$ cat config.mk
export PLATFORM = asap7
export DESIGN_NAME = xlr8_pm_arb
export DESIGN_NICKNAME = d
export VERILOG_FILES = /design/src/rtl/xlr8_pm_arb.sv
export SDC_FILE = /design/constraint.sdc
export NUM_CORES = 1
export LEC_CHECK = 0
export BUFFER_PORTS_ARGS = -buffer_cell BUFx2_ASAP7_75t_R
export CORE_MARGIN = 1.2
export CORE_UTILIZATION = 44
export CORNER = TC
export DETAILED_ROUTE_END_ITERATION = 6
export HOLD_SLACK_MARGIN = 10.0
export PLACE_DENSITY = 0.81
export REMOVE_ABC_BUFFERS = 1
export SLEW_MARGIN = 20
export SYNTH_ARGS = -nofsm -noshare
export SYNTH_HDL_FRONTEND = slang
export SYNTH_SLANG_ARGS = --single-unit
$ cat constraint.sdc
# times in ps, capacitances in fF
create_clock -name clk -period 301 [get_ports clk]
set_input_delay 15.05 -clock clk [delete_from_list [all_inputs] [get_ports clk]]
set_output_delay 15.05 -clock clk [all_outputs]
set_load 2 [all_outputs]
$ cat src/rtl/xlr8_pm_arb.sv
// Two-port program-memory arbiter: alternating-priority grant, one registered
// memory-port stage, and read responses routed back two cycles after the grant.
module xlr8_pm_arb #(
    parameter int PM_SIZE = 16
) (
    input  logic        clk,
    input  logic        rst_flash,
    input  logic        a_req,
    input  logic        b_req,
    input  logic        a_wr,
    input  logic        b_wr,
    input  logic [16:0] a_addr,
    input  logic [16:0] b_addr,
    input  logic [15:0] a_wdata,
    input  logic [15:0] b_wdata,
    output logic        a_gnt,
    output logic        b_gnt,
    output logic        a_rvalid,
    output logic        b_rvalid,
    output logic [15:0] a_rdata,
    output logic [15:0] b_rdata,
    output logic        pm_ce,
    output logic        pm_wr,
    output logic [16:0] pm_addr,
    output logic [15:0] pm_wr_data,
    input  logic [15:0] pm_rd_data,
    output logic        err_oor
);

    // 18 bits so that PM_SIZE=128 (2^17 words) still fits the bound.
    localparam logic [17:0] PM_WORDS = 18'(PM_SIZE * 1024);
    localparam logic        PORT_A   = 1'b0;
    localparam logic        PORT_B   = 1'b1;

    logic        r_last_gnt;
    logic        r_pm_ce;
    logic        r_pm_wr;
    logic [16:0] r_pm_addr;
    logic [15:0] r_pm_wdata;
    logic        r_err;
    logic        r_s1_rd;
    logic        r_s1_port;
    logic        r_s1_inr;
    logic        r_s2_rd;
    logic        r_s2_port;
    logic        r_s2_inr;

    logic        w_a_gnt;
    logic        w_b_gnt;
    logic        w_acc;
    logic        w_wr;
    logic [16:0] w_addr;
    logic [15:0] w_wdata;
    logic        w_inr;
    logic        w_rv;
    logic [15:0] w_rdata;

    // Under contention the port that did not win last time is served.
    assign w_a_gnt = !rst_flash && a_req && (!b_req || r_last_gnt == PORT_B);
    assign w_b_gnt = !rst_flash && b_req && (!a_req || r_last_gnt == PORT_A);
    assign w_acc   = w_a_gnt || w_b_gnt;
    assign w_wr    = w_b_gnt ? b_wr    : a_wr;
    assign w_addr  = w_b_gnt ? b_addr  : a_addr;
    assign w_wdata = w_b_gnt ? b_wdata : a_wdata;
    assign w_inr   = ({1'b0, w_addr} < PM_WORDS);

    always_ff @(posedge clk) begin
        if (rst_flash) begin
            r_last_gnt <= PORT_B;
            r_pm_ce    <= 1'b0;
            r_pm_wr    <= 1'b0;
            r_pm_addr  <= '0;
            r_pm_wdata <= '0;
            r_err      <= 1'b0;
            r_s1_rd    <= 1'b0;
            r_s1_port  <= PORT_A;
            r_s1_inr   <= 1'b0;
            r_s2_rd    <= 1'b0;
            r_s2_port  <= PORT_A;
            r_s2_inr   <= 1'b0;
        end else begin
            r_pm_ce   <= w_acc && w_inr;
            r_pm_wr   <= w_acc && w_inr && w_wr;
            r_err     <= w_acc && !w_inr;
            r_s1_rd   <= w_acc && !w_wr;
            r_s1_port <= w_b_gnt ? PORT_B : PORT_A;
            r_s1_inr  <= w_inr;
            if (w_acc) begin
                r_last_gnt <= w_b_gnt ? PORT_B : PORT_A;
                r_pm_addr  <= w_addr;
                r_pm_wdata <= w_wdata;
            end
            r_s2_rd   <= r_s1_rd;
            r_s2_port <= r_s1_port;
            r_s2_inr  <= r_s1_inr;
        end
    end

    // Responses still in flight when reset arrives are suppressed immediately.
    assign w_rv    = r_s2_rd && !rst_flash;
    assign w_rdata = (w_rv && r_s2_inr) ? pm_rd_data : 16'h0000;

    assign a_gnt      = w_a_gnt;
    assign b_gnt      = w_b_gnt;
    assign a_rvalid   = w_rv && (r_s2_port == PORT_A);
    assign b_rvalid   = w_rv && (r_s2_port == PORT_B);
    assign a_rdata    = a_rvalid ? w_rdata : 16'h0000;
    assign b_rdata    = b_rvalid ? w_rdata : 16'h0000;
    assign pm_ce      = r_pm_ce;
    assign pm_wr      = r_pm_wr;
    assign pm_addr    = r_pm_addr;
    assign pm_wr_data = r_pm_wdata;
    assign err_oor    = r_err && !rst_flash;

endmodule

==> results.md, run 1 <==
- Final Hold Fails: 0
- Rel. slew slack: 0.691
- Share of cells above drive strength 1: 0.728
- Crit Path Category: register to register
- CP max-delay cell: DFFHQNx1
- Skew final: 4.74 ps
- Period utilization: 0.960
- First-pass GRT wire length: 1.56 mm
- # nets final: 613
- Wire per inst: approximately 1.8 um
- Final setup fails: 0
- CP Data Arrival Time: 333 ps
- DR vias: about 3400
- CTS max path bufs: 2
- Router iterations before antenna repair: 4
- Largest net degree at the start of global routing: 38
- Max reg flops: 17
- Synth Area per Inst: ~0.12 um2
- Crit path cell chain: BUFx3 > INVx1 > AO211x2 > BUFx3 > OAI22x1 > BUFx2 > AOI211x1 > BUFx2
- Min Hold Slack: 12.2 ps
- Gate Count Post-Synth: 260
- Ys Warns: 1
- Pins Over Slew Limit: 0
- Final core utilization: 0.781
- Lkg Pwr: 50.2 nW
- Crit end category: register
- Crit path largest cell delay: 63 ps
- CTS Buf Count: 5
- Worst skew pair latency: 55 ps
- Die Area: around 120 um2
- Max-cap violations: 0
- I/O pin total: 160
- Fillers: 326
- CTS root buf: BUFx2
- IR drop worst, VDD: approximately 2600 uV
- Finished Cell Area: between 50 and 60 um2
- Die height: 10.9 um
- Vias in the first global route: 3351
- Gr usage total: 0.101
- Status: finished clean
- Antenna cell count: 0
- DR iter-0 viols: between 40 and 50
- Pwr dens: 7700 nW/um2
- FP Rows: 30
- Worst EP required: 345 ps
- Total grt overflow: 0
- CTS H-tree lvls: 2
- Final Routed Wirelength: 1.03 mm
- Via/cell ratio: between 5 and 6
- Netlist cell types: 22
- Port Buffers: approximately 160
- Worst-path clk slew: 41 ps
- Effective utilization at floorplan: 0.467
- Fin crit period: 289 ps
- Worst Hold Class: input pin to register
- Fmax: around 3.5 GHz
- RSZ-0062 raised after global routing: false
- Dpl cell area: 44.1 um2
- Syn Std Cell Area: 31.9 um2
- Post-synthesis sequential area ratio: 0.394
- Detail Placement HPWL: 696 um
- Startpoint types: register
- CTS sink cnt: 43
- Top fanout value on the critical path: 35
- Gpl congestion: 0.552
- Synthesized flop and latch total: 43
- Final ANT Viol Nets: 0
- P&R area growth vs syn: 67.3%
- Drc violations: 0
- Core ar.: 68.2 um2
- Horiz. Die Dim: roughly 11 um
- Slew @ Worst Pin: 98.9 ps
- CTS tree: built
[cell usage after synthesis (all sizes together)]
master  instances  share of area
AO211           1         0.0073
OAI21           1         0.0037
AND3            6          0.017
OAI22           3          0.014
NOR2            7          0.019
AOI211          2          0.011
AO32            1         0.0037
AND2           36          0.099
OA211          31           0.11
DFFHQN         43           0.39
OR3             3         0.0082
AO221           4          0.018
NAND2          29          0.080
OA21           28          0.090
AOI221          1         0.0064
BUF            18          0.050
AO21            2         0.0055
INV            44          0.061
[final timing paths]
check	start	to	slack, ps	depth (start not counted)
worst max-delay path	r_last_gnt	pm_addr[14]	12	8
worst min-delay path	b_addr[16]	pm_ce	12	4
worst max register to register	r_last_gnt	pm_addr[14]	12	8
worst min register to register	r_s1_port	r_s2_port	44	1
[placed cells by master (no fill, tap or decap), types with 2 or more instances in the layout]
cell	count
NAND2x1	28
AOI211x1	2
INVx1	43
AO221x1	4
DFFHQNx1	43
OA211x2	31
BUFx2	274
OR3x1	3
AND2x2	36
BUFx3	5
NOR2x1	7
OA21x2	28
OAI22x1	3
AO21x1	2
AND3x1	5
[routing by layer]
layer / track usage / routed length [um] / vias up
M6: 0 / 0 / 0
M5: 0.0550 / 86 / 0
M3: 0.194 / 468 / 284
M1: - / - / 1379
M7: 0 / 0 / -
M4: 0.0489 / 137 / 87
M2: 0.196 / 341 / 1646
[where the power goes]
| group | total (mW) | switching, mW | internal [mW] | leakage, nW |
|---|---|---|---|---|
| Clock | 0.0942 | 0.0560 | 0.0382 | 0.861 |
| Sequential | 0.191 | 0.00804 | 0.183 | 9.71 |
| Combinational | 0.125 | 0.0512 | 0.0739 | 39.7 |
[kinds of logic (layout without fill, tap and decap cells)]
group | Yosys count | count (layout) | synth area share
flops | 43 | 43 | 0.394
compound gates | 74 | 74 | 0.273
simple gates | 81 | 81 | 0.223
buf+inv | 62 | 328 | 0.111
[layout make-up]
type / count / area [um2] / share of cell area
clock inverters: 1 / 0.0729 / 0.00137
well taps: 60 / 1.75 / 0.0328
inverters: 44 / 1.94 / 0.0364
flip-flops and latches: 43 / 12.5 / 0.235
repair buffers: 276 / 20.5 / 0.384
multi-input cells: 155 / 15.8 / 0.297
clock buffers: 7 / 0.685 / 0.0129
[through the flow]
step | instances | TNS [ps] | setup WS, ps | power [mW]
after floorplan | 242 | -134 | -26.0 | 0.251
after global placement | 465 | 0 | 46.5 | 0.291
after detailed placement | 465 | 0 | 43.5 | 0.292
after CTS | 576 | 0 | 8.34 | 0.405
after global routing | 586 | 0 | 0.519 | 0.422
final | 586 | 0 | 12.1 | 0.410
[what timing repair did]
item,CTS,global route
pin swaps,0,1
hold buffers,102,8
setup buffers,1,2
resized for setup,1,1
endpoints found under the setup margin,1,1
endpoints found under the hold margin,42,7
cloned,0,0
[critical path: cells and delay by family (launching register included)]
| family | cells | cell delay [ps] |
|---|---|---|
| flops | 1 | 63 |
| compound gates | 3 | 73 |
| buf+inv | 5 | 138 |
No activity file was read; power rests on OpenSTA's default activity.
==> run 2: changes to the inputs <==
--- a/constraint.sdc
+++ b/constraint.sdc
@@ -4,2 +4,2 @@
 set_output_delay 15.05 -clock clk [all_outputs]
-set_load 2 [all_outputs]
+set_load 0.5 [all_outputs]
==> run 2 against run 1 <==
  * Global-route usage grew 0.21 points
  * Fmax shrank 0.41%
  * Combinational power shrank 6%
  * Largest power group unchanged
  * Critical path depth shrank 2
  * Clock power shrank 16%
  * Via count grew 1.3%
  * Die area is the same
  * Sequential share of layout area grew 0.18 points
  * Clock-buffer cell count shrank 1
  * Utilization shrank 0.60 points
==> results.md, run 2 (synthesis gave the netlist of run 1 again) <==
- Pins Over Slew Limit: 0 (unchanged)
- Final ANT Viol Nets: 0 (unchanged)
- Max-cap violations: 0 (unchanged)
- Vias in the first global route: 3407 (+1.7%)
- Rel. slew slack: 0.693 (+0.00158)
- DR vias: 3439 (+1.3%)
- Min-delay src: rst_flash
- Core ar.: 68.2 um2 (unchanged)
- Max reg flops: 17 (unchanged)
- Area occupied by multi-input gates: 15.8 um2 (unchanged)
- Crit path cell chain: NAND2x1 > AND2x2 > NAND2x2 > BUFx4f > INVx1 > BUFx2
- DR iter-0 viols: 60 (+33%)
- CTS H-tree lvls: 2 (unchanged)
- Setup tns final: 0 ps (unchanged)
- Gpl congestion: 0.550 (-0.34%)
- R2r endpoint: pm_wr_data[15]
- RR Startpoint: r_last_gnt
- Detail Placement HPWL: 702 um (+0.95%)
- First-pass GRT wire length: 1.60 mm (+2.4%)
- M4 Usage GRT: 0.0535 (+0.00465)
- CP Data Arrival Time: 275 ps (-58 ps)
- Worst-path clk slew: 41 ps (about the same)
- Dpl cell area: 44.1 um2 (about the same)
- Crit end category: primary output
- Largest net degree at the start of global routing: 38 (unchanged)
- Antenna cell count: 0 (unchanged)
- Horiz. Die Dim: 10.9 um (unchanged)
- Die height: 10.9 um (unchanged)
- Pwr dens: 7320 nW/um2 (-4.8%)
- Period utilization: 0.964 (+0.00395)
- Lkg Pwr: 49.5 nW (-1.5%)
- Placed Instances: 466 (+0.22%)
- GRT busiest layer: M2
- Final Hold Fails: 0 (unchanged)
- Hold path cells: 4 (unchanged)
- Worst skew pair latency: 54 ps (about the same)
- Crit path largest cell delay: 62 ps (-2 ps)
- Wire per inst: 1.75 um (-1.1%)
- Die Area: 119 um2 (unchanged)
- P&R area growth vs syn: 66.0%
- Cells on worst reg2reg path: 7 (-1)
- CTS max path bufs: 2 (unchanged)
- Via/cell ratio: 5.88 (+1.4%)
- Commonest non-fill, non-tap cells in the layout: BUFx2 (275), INVx1 (43), DFFHQNx1 (43), AND2x2 (36), OA211x2 (31)
- Total grt overflow: 0 (unchanged)
- Startpoint types: register
- Share of cells above drive strength 1: 0.728 (about the same)
- Final non-filler cell total: 585 (-0.17%)
- Final setup fails: 0 (unchanged)
- Most common cell after layout, fill and taps aside: BUFx2
- FP Rows: 30 (unchanged)
- CTS sink cnt: 43 (unchanged)
- Fillers: 358 (+9.8%)
- Top fanout value on the critical path: 15 (-57%)
- Drc violations: 0 (unchanged)
- Worst EP required: 286 ps (-59 ps)
- CTS root buf: BUFx2
- # nets final: 612 (-0.16%)
- Port Buffers: 159 (unchanged)
- CTS Buf Count: 5 (unchanged)
- Router iterations before antenna repair: 4 (unchanged)
- Status: finished clean
- IR drop worst, VDD: 2620 uV (+0.88%)
- Effective utilization at floorplan: 0.467 (unchanged)
- Gr usage total: 0.103 (+0.00209)
- Worst Hold Class: input pin to register
- RSZ-0062 raised after global routing: false
- Reg area: 12.5 um2 (unchanged)
- Final Routed Wirelength: 1.02 mm (-1.3%)
- GRT M2 Usage: 0.200 (+0.00346)
- Hold endpoint: pm_addr[15]
- CTS tree: built
- Fin crit period: 290 ps (+1.19 ps)
- Total Power: 0.387 mW (-5.6%)
- I/O pin total: 160 (unchanged)
- Worst reg-to-reg setup slack: 11 ps (about the same)
- CP max-delay cell: DFFHQNx1
- M3 global-route usage: 0.200 (+0.00585)
- Slew @ Worst Pin: 98.4 ps (-0.506 ps)
- Finished Cell Area: 52.9 um2 (-0.77%)
- Crit Path Category: register to primary output
- Fmax: 3.45 GHz (-0.41%)
- Skew final: 2.97 ps (-1.77 ps)
run 2: cell type report:
class                   count  area share
flip-flops and latches     43       0.237
inverters                  44      0.0367
clock buffers               6     0.00827
clock inverters             2     0.00276
repair buffers            275       0.382
multi-input cells         155       0.300
well taps                  60      0.0331
run 2: what timing repair did:
| action | CTS | global route |
|---|---|---|
| endpoints found under the hold margin | 42 | 7 |
| setup buffers | 1 | 0 |
| gates resized for setup | 1 | 1 |
| hold buffers | 101 | 9 |
| setup endpoints to repair | 1 | 1 |
run 2: worst max-delay path: cells and delay by family (launching register included):
| family | cells | cell delay (ps) |
|---|---|---|
| buf+inv | 3 | 73 |
| simple gates | 3 | 81 |
| flops | 1 | 62 |
run 2: per-layer routing:
metal,routed length (um),vias to the layer above,part of all wire
M1,-,1377,-
M5,76,0,0.074
M7,0,-,0
M6,0,0,0
M3,461,285,0.45
M4,148,86,0.14
M2,334,1691,0.33
run 2: power breakdown:
part	total (mW)	internal (mW)	switching, mW
Combinational	0.117	0.0728	0.0444
Sequential	0.191	0.183	0.00810
Clock	0.0792	0.0230	0.0562
run 2: worst max-delay path by stage:
stage                          start        endpoint  cells past startpoint
after global placement    r_last_gnt  pm_wr_data[15]                      5
after detailed placement  r_last_gnt           pm_ce                      6
after global routing      r_last_gnt           a_gnt                      6
final                     r_last_gnt           a_gnt                      6
after floorplan            rst_flash     pm_addr[10]                      5
after CTS                 r_last_gnt           a_gnt                      6
run 2: stage by stage:
stage,util,worst slack [ps],hold slack [ps]
3_3_place_gp,0.646,45.4,31.3
3_5_place_dp,0.646,41.2,31.2
5_1_grt,0.775,0.215,9.98
2_1_floorplan,-,-26.0,10.4
4_1_cts,0.765,10.1,-19.4
6_report,0.775,10.9,10.7
==> run 3: changes to the inputs <==
- ABC_AREA: unset -> 1
- CORE_UTILIZATION: 44 -> 46
- PLACE_DENSITY: 0.81 -> 0.82
==> run 3 against run 2 <==
  * Fmax increased by 1.5%
  * Combinational power is 14% higher
  * Clock power grew 12%
  * Clock skew increased by 1.2 ps
  * Utilization down 0.47 points
  * Power increased by 7.6%
  * Synthesized cell count up 8.1%
  * Non-clock buffer count is 22 higher
  * Sequential share of layout area decreased by 2.2 points
  * First-iteration DRC count is 47% lower
  * Critical endpoint unchanged
==> results.md, run 3 <==
- Router iterations before antenna repair: 3 (-1)
- Pins Over Slew Limit: 0 (unchanged)
- Worst skew pair latency: 55 ps (+2 ps)
- CTS root buf: BUFx2
- Most frequent cell after synthesis: INVx1
- Simple logic cell fraction of the synthesized area: 0.198 (-0.0248)
- Share of cells above drive strength 1: 0.579 (-0.148)
- Vias in the first global route: 3643 (+6.9%)
- Post-synthesis sequential area ratio: 0.349 (-0.0444)
- Most common cell after layout, fill and taps aside: BUFx2
- Slew @ Worst Pin: 106 ps (+7.13 ps)
- Max-cap violations: 0 (unchanged)
- M4 routed WL: 178 um (+20%)
- Gate Count Post-Synth: 281 (+8.1%)
- Drc violations: 0 (unchanged)
- Via/cell ratio: 5.91 (+0.48%)
- Cells on worst reg2reg path: 6 (-1)
- Gpl congestion: 0.552 (+0.35%)
- Min-delay src: a_addr[15]
- Commonest non-fill, non-tap cells in the layout: BUFx2 (298), INVx1 (70), DFFHQNx1 (43), AND3x1 (35), OAI21x1 (30)
- Largest family of logic cells by synthesized area: compound AO/OA/AOI/OAI gates
- Worst reg-to-reg setup slack: 22 ps (+11 ps)
- M3 WL: 564 um (+22%)
- CTS H-tree lvls: 2 (unchanged)
- Die height: 11.2 um (+3.0%)
- Setup repair bufs after CTS: 0 (-1)
- Period utilization: 0.949 (-0.0145)
- Ys Warns: 1 (unchanged)
- Final ANT Viol Nets: 0 (unchanged)
- P&R area growth vs syn: 62.1%
- I/O pin total: 160 (unchanged)
- Reg area: 12.5 um2 (unchanged)
- Rel. slew slack: 0.670 (-0.0223)
- Wire per inst: 1.87 um (+7.2%)
- DR vias: 3733 (+8.5%)
- Hold endpoint: pm_addr[15]
- Top cells by area, synth: DFFHQNx1 (35%), AOI221x1 (15%), OAI21x1 (9.7%), AND3x1 (8.5%), INVx1 (8.5%)
- Syn Std Cell Area: 35.9 um2 (+13%)
- Largest area contributor in the netlist: DFFHQNx1
- DR iter-0 viols: 32 (-47%)
- First-pass GRT wire length: 1.68 mm (+5.5%)
- Skew final: 4.18 ps (+1.21 ps)
- # nets final: 655 (+7.0%)
- Final Routed Wirelength: 1.18 mm (+16%)
- Final setup fails: 0 (unchanged)
- Crit Path Category: register to primary output
- Port Buffers: 159 (unchanged)
- Lkg Pwr: 48.8 nW (-1.3%)
- Compound-cell area share of the yosys netlist: 0.300 (+0.0277)
- RSZ-0062 raised after global routing: false
- Crit end category: primary output
- Synth Area per Inst: 0.128 um2 (+4.3%)
- FFs w/ async S/R, synth: 0 (unchanged)
- Effective utilization at floorplan: 0.475 (+0.00824)
- CTS sink cnt: 43 (unchanged)
- Detail Placement HPWL: 738 um (+5.1%)
- Fmax: 3.50 GHz (+1.5%)
- Worst Hold Class: input pin to register
- Gr usage total: 0.103 (+0.000512)
- Top cells by count, synth: INVx1 (70), DFFHQNx1 (43), AND3x1 (35), OAI21x1 (30), AOI221x1 (26)
- XOR/XNOR share of the synthesized area: 0 (unchanged)
- Fillers: 333 (-7.0%)
- CTS max path bufs: 2 (unchanged)
- Max reg flops: 17 (unchanged)
- Worst-path clk slew: 41 ps (about the same)
- Largest net degree at the start of global routing: 33 (-13%)
- WL M2: 385 um (+15%)
- Fin crit period: 286 ps (-4.37 ps)
- Antenna cell count: 0 (unchanged)
- IR drop worst, VDD: 2350 uV (-10%)
- RR Startpoint: r_last_gnt
- CP Data Arrival Time: 271 ps (-4 ps)
- Post-CTS Resized: 0 (-1)
- Top-area cell type share of the netlist area: 0.349 (-0.0444)
- Die Area: 126 um2 (+6.1%)
- FP Rows: 32 (+6.7%)
- CTS tree: built
- Cts hold-fix bufs: 102 (+0.99%)
- Synthesized flop and latch total: 43 (unchanged)
- Post-synth top flop: DFFHQNx1
- Setup tns final: 0 ps (unchanged)
- Startpoint types: register
- Hold path cells: 5 (+1)
- R2r endpoint: pm_addr[3]
- Total grt overflow: 0 (unchanged)
- Area occupied by multi-input gates: 17.9 um2 (+13%)
- Top fanout value on the critical path: 27 (+12)
- Post-synthesis adder-cell area fraction: 0 (unchanged)
- Horiz. Die Dim: 11.2 um (+3.0%)
- CTS Buf Count: 5 (unchanged)
- Core ar.: 75.6 um2 (+11%)
- Pwr dens: 7150 nW/um2 (-2.3%)
- Final Hold Fails: 0 (unchanged)
- Netlist cell types: 25 (+14%)
- Status: finished clean
- Worst EP required: 286 ps (about the same)
- Min Hold Slack: 8.52 ps (-2.18 ps)
run 3: report_power, final:
part / total (mW) / internal [mW] / switching [mW]
Clock: 0.0885 / 0.0322 / 0.0563
Combinational: 0.133 / 0.0690 / 0.0636
Sequential: 0.195 / 0.186 / 0.00973
Total: 0.417 / 0.287 / 0.130
run 3: worst max-delay path, stage by stage (launching register included):
cell	delay, ps
DFFHQNx1	72
NAND2x1	18
NAND2x2	40
INVx4	44
BUFx2	35
run 3: worst max-delay path by stage:
stage / slack [ps] / from / endpoint
2_1_floorplan: 11 / r_last_gnt / pm_addr[14]
3_3_place_gp: 56 / r_last_gnt / pm_addr[12]
3_5_place_dp: 54 / r_last_gnt / pm_addr[6]
4_1_cts: 18 / r_last_gnt / a_gnt
5_1_grt: 5 / r_last_gnt / a_gnt
6_report: 15 / r_last_gnt / a_gnt
run 3: stage by stage:
| stage | util | total power, mW | instance area, um2 | std cells | worst slack [ps] |
|---|---|---|---|---|---|
| 2_1_floorplan | - | 0.252 | 33.9 | 263 | 11.2 |
| 3_3_place_gp | 0.633 | 0.296 | 47.9 | 491 | 56.1 |
| 3_5_place_dp | 0.633 | 0.297 | 47.9 | 491 | 54.3 |
| 4_1_cts | 0.740 | 0.404 | 56.0 | 601 | 17.5 |
| 5_1_grt | 0.770 | 0.428 | 58.2 | 632 | 5.14 |
| 6_report | 0.770 | 0.417 | 58.2 | 632 | 15.2 |
run 3: cell type report:
type,instances,area share
multi-input cells,145,0.308
clock buffers,8,0.0115
flip-flops and latches,43,0.215
inverters,75,0.0594
repair buffers,297,0.374
well taps,64,0.0321
run 3: cells by family (layout without fill, tap and decap cells):
logic type             after synthesis  after routing
AND/OR/NAND/NOR                     72             72
AO/OA/AOI/OAI                       73             73
buffers and inverters               93            380
flip-flops                          43             43
run 3: per-layer routing:
metal / part of all wire / track usage / vias up
M7: 0 / 0 / -
M5: 0.046 / 0.0396 / 0
M4: 0.15 / 0.0694 / 58
M3: 0.48 / 0.205 / 284
M6: 0 / 0 / 0
M1: - / - / 1489
M2: 0.33 / 0.195 / 1902
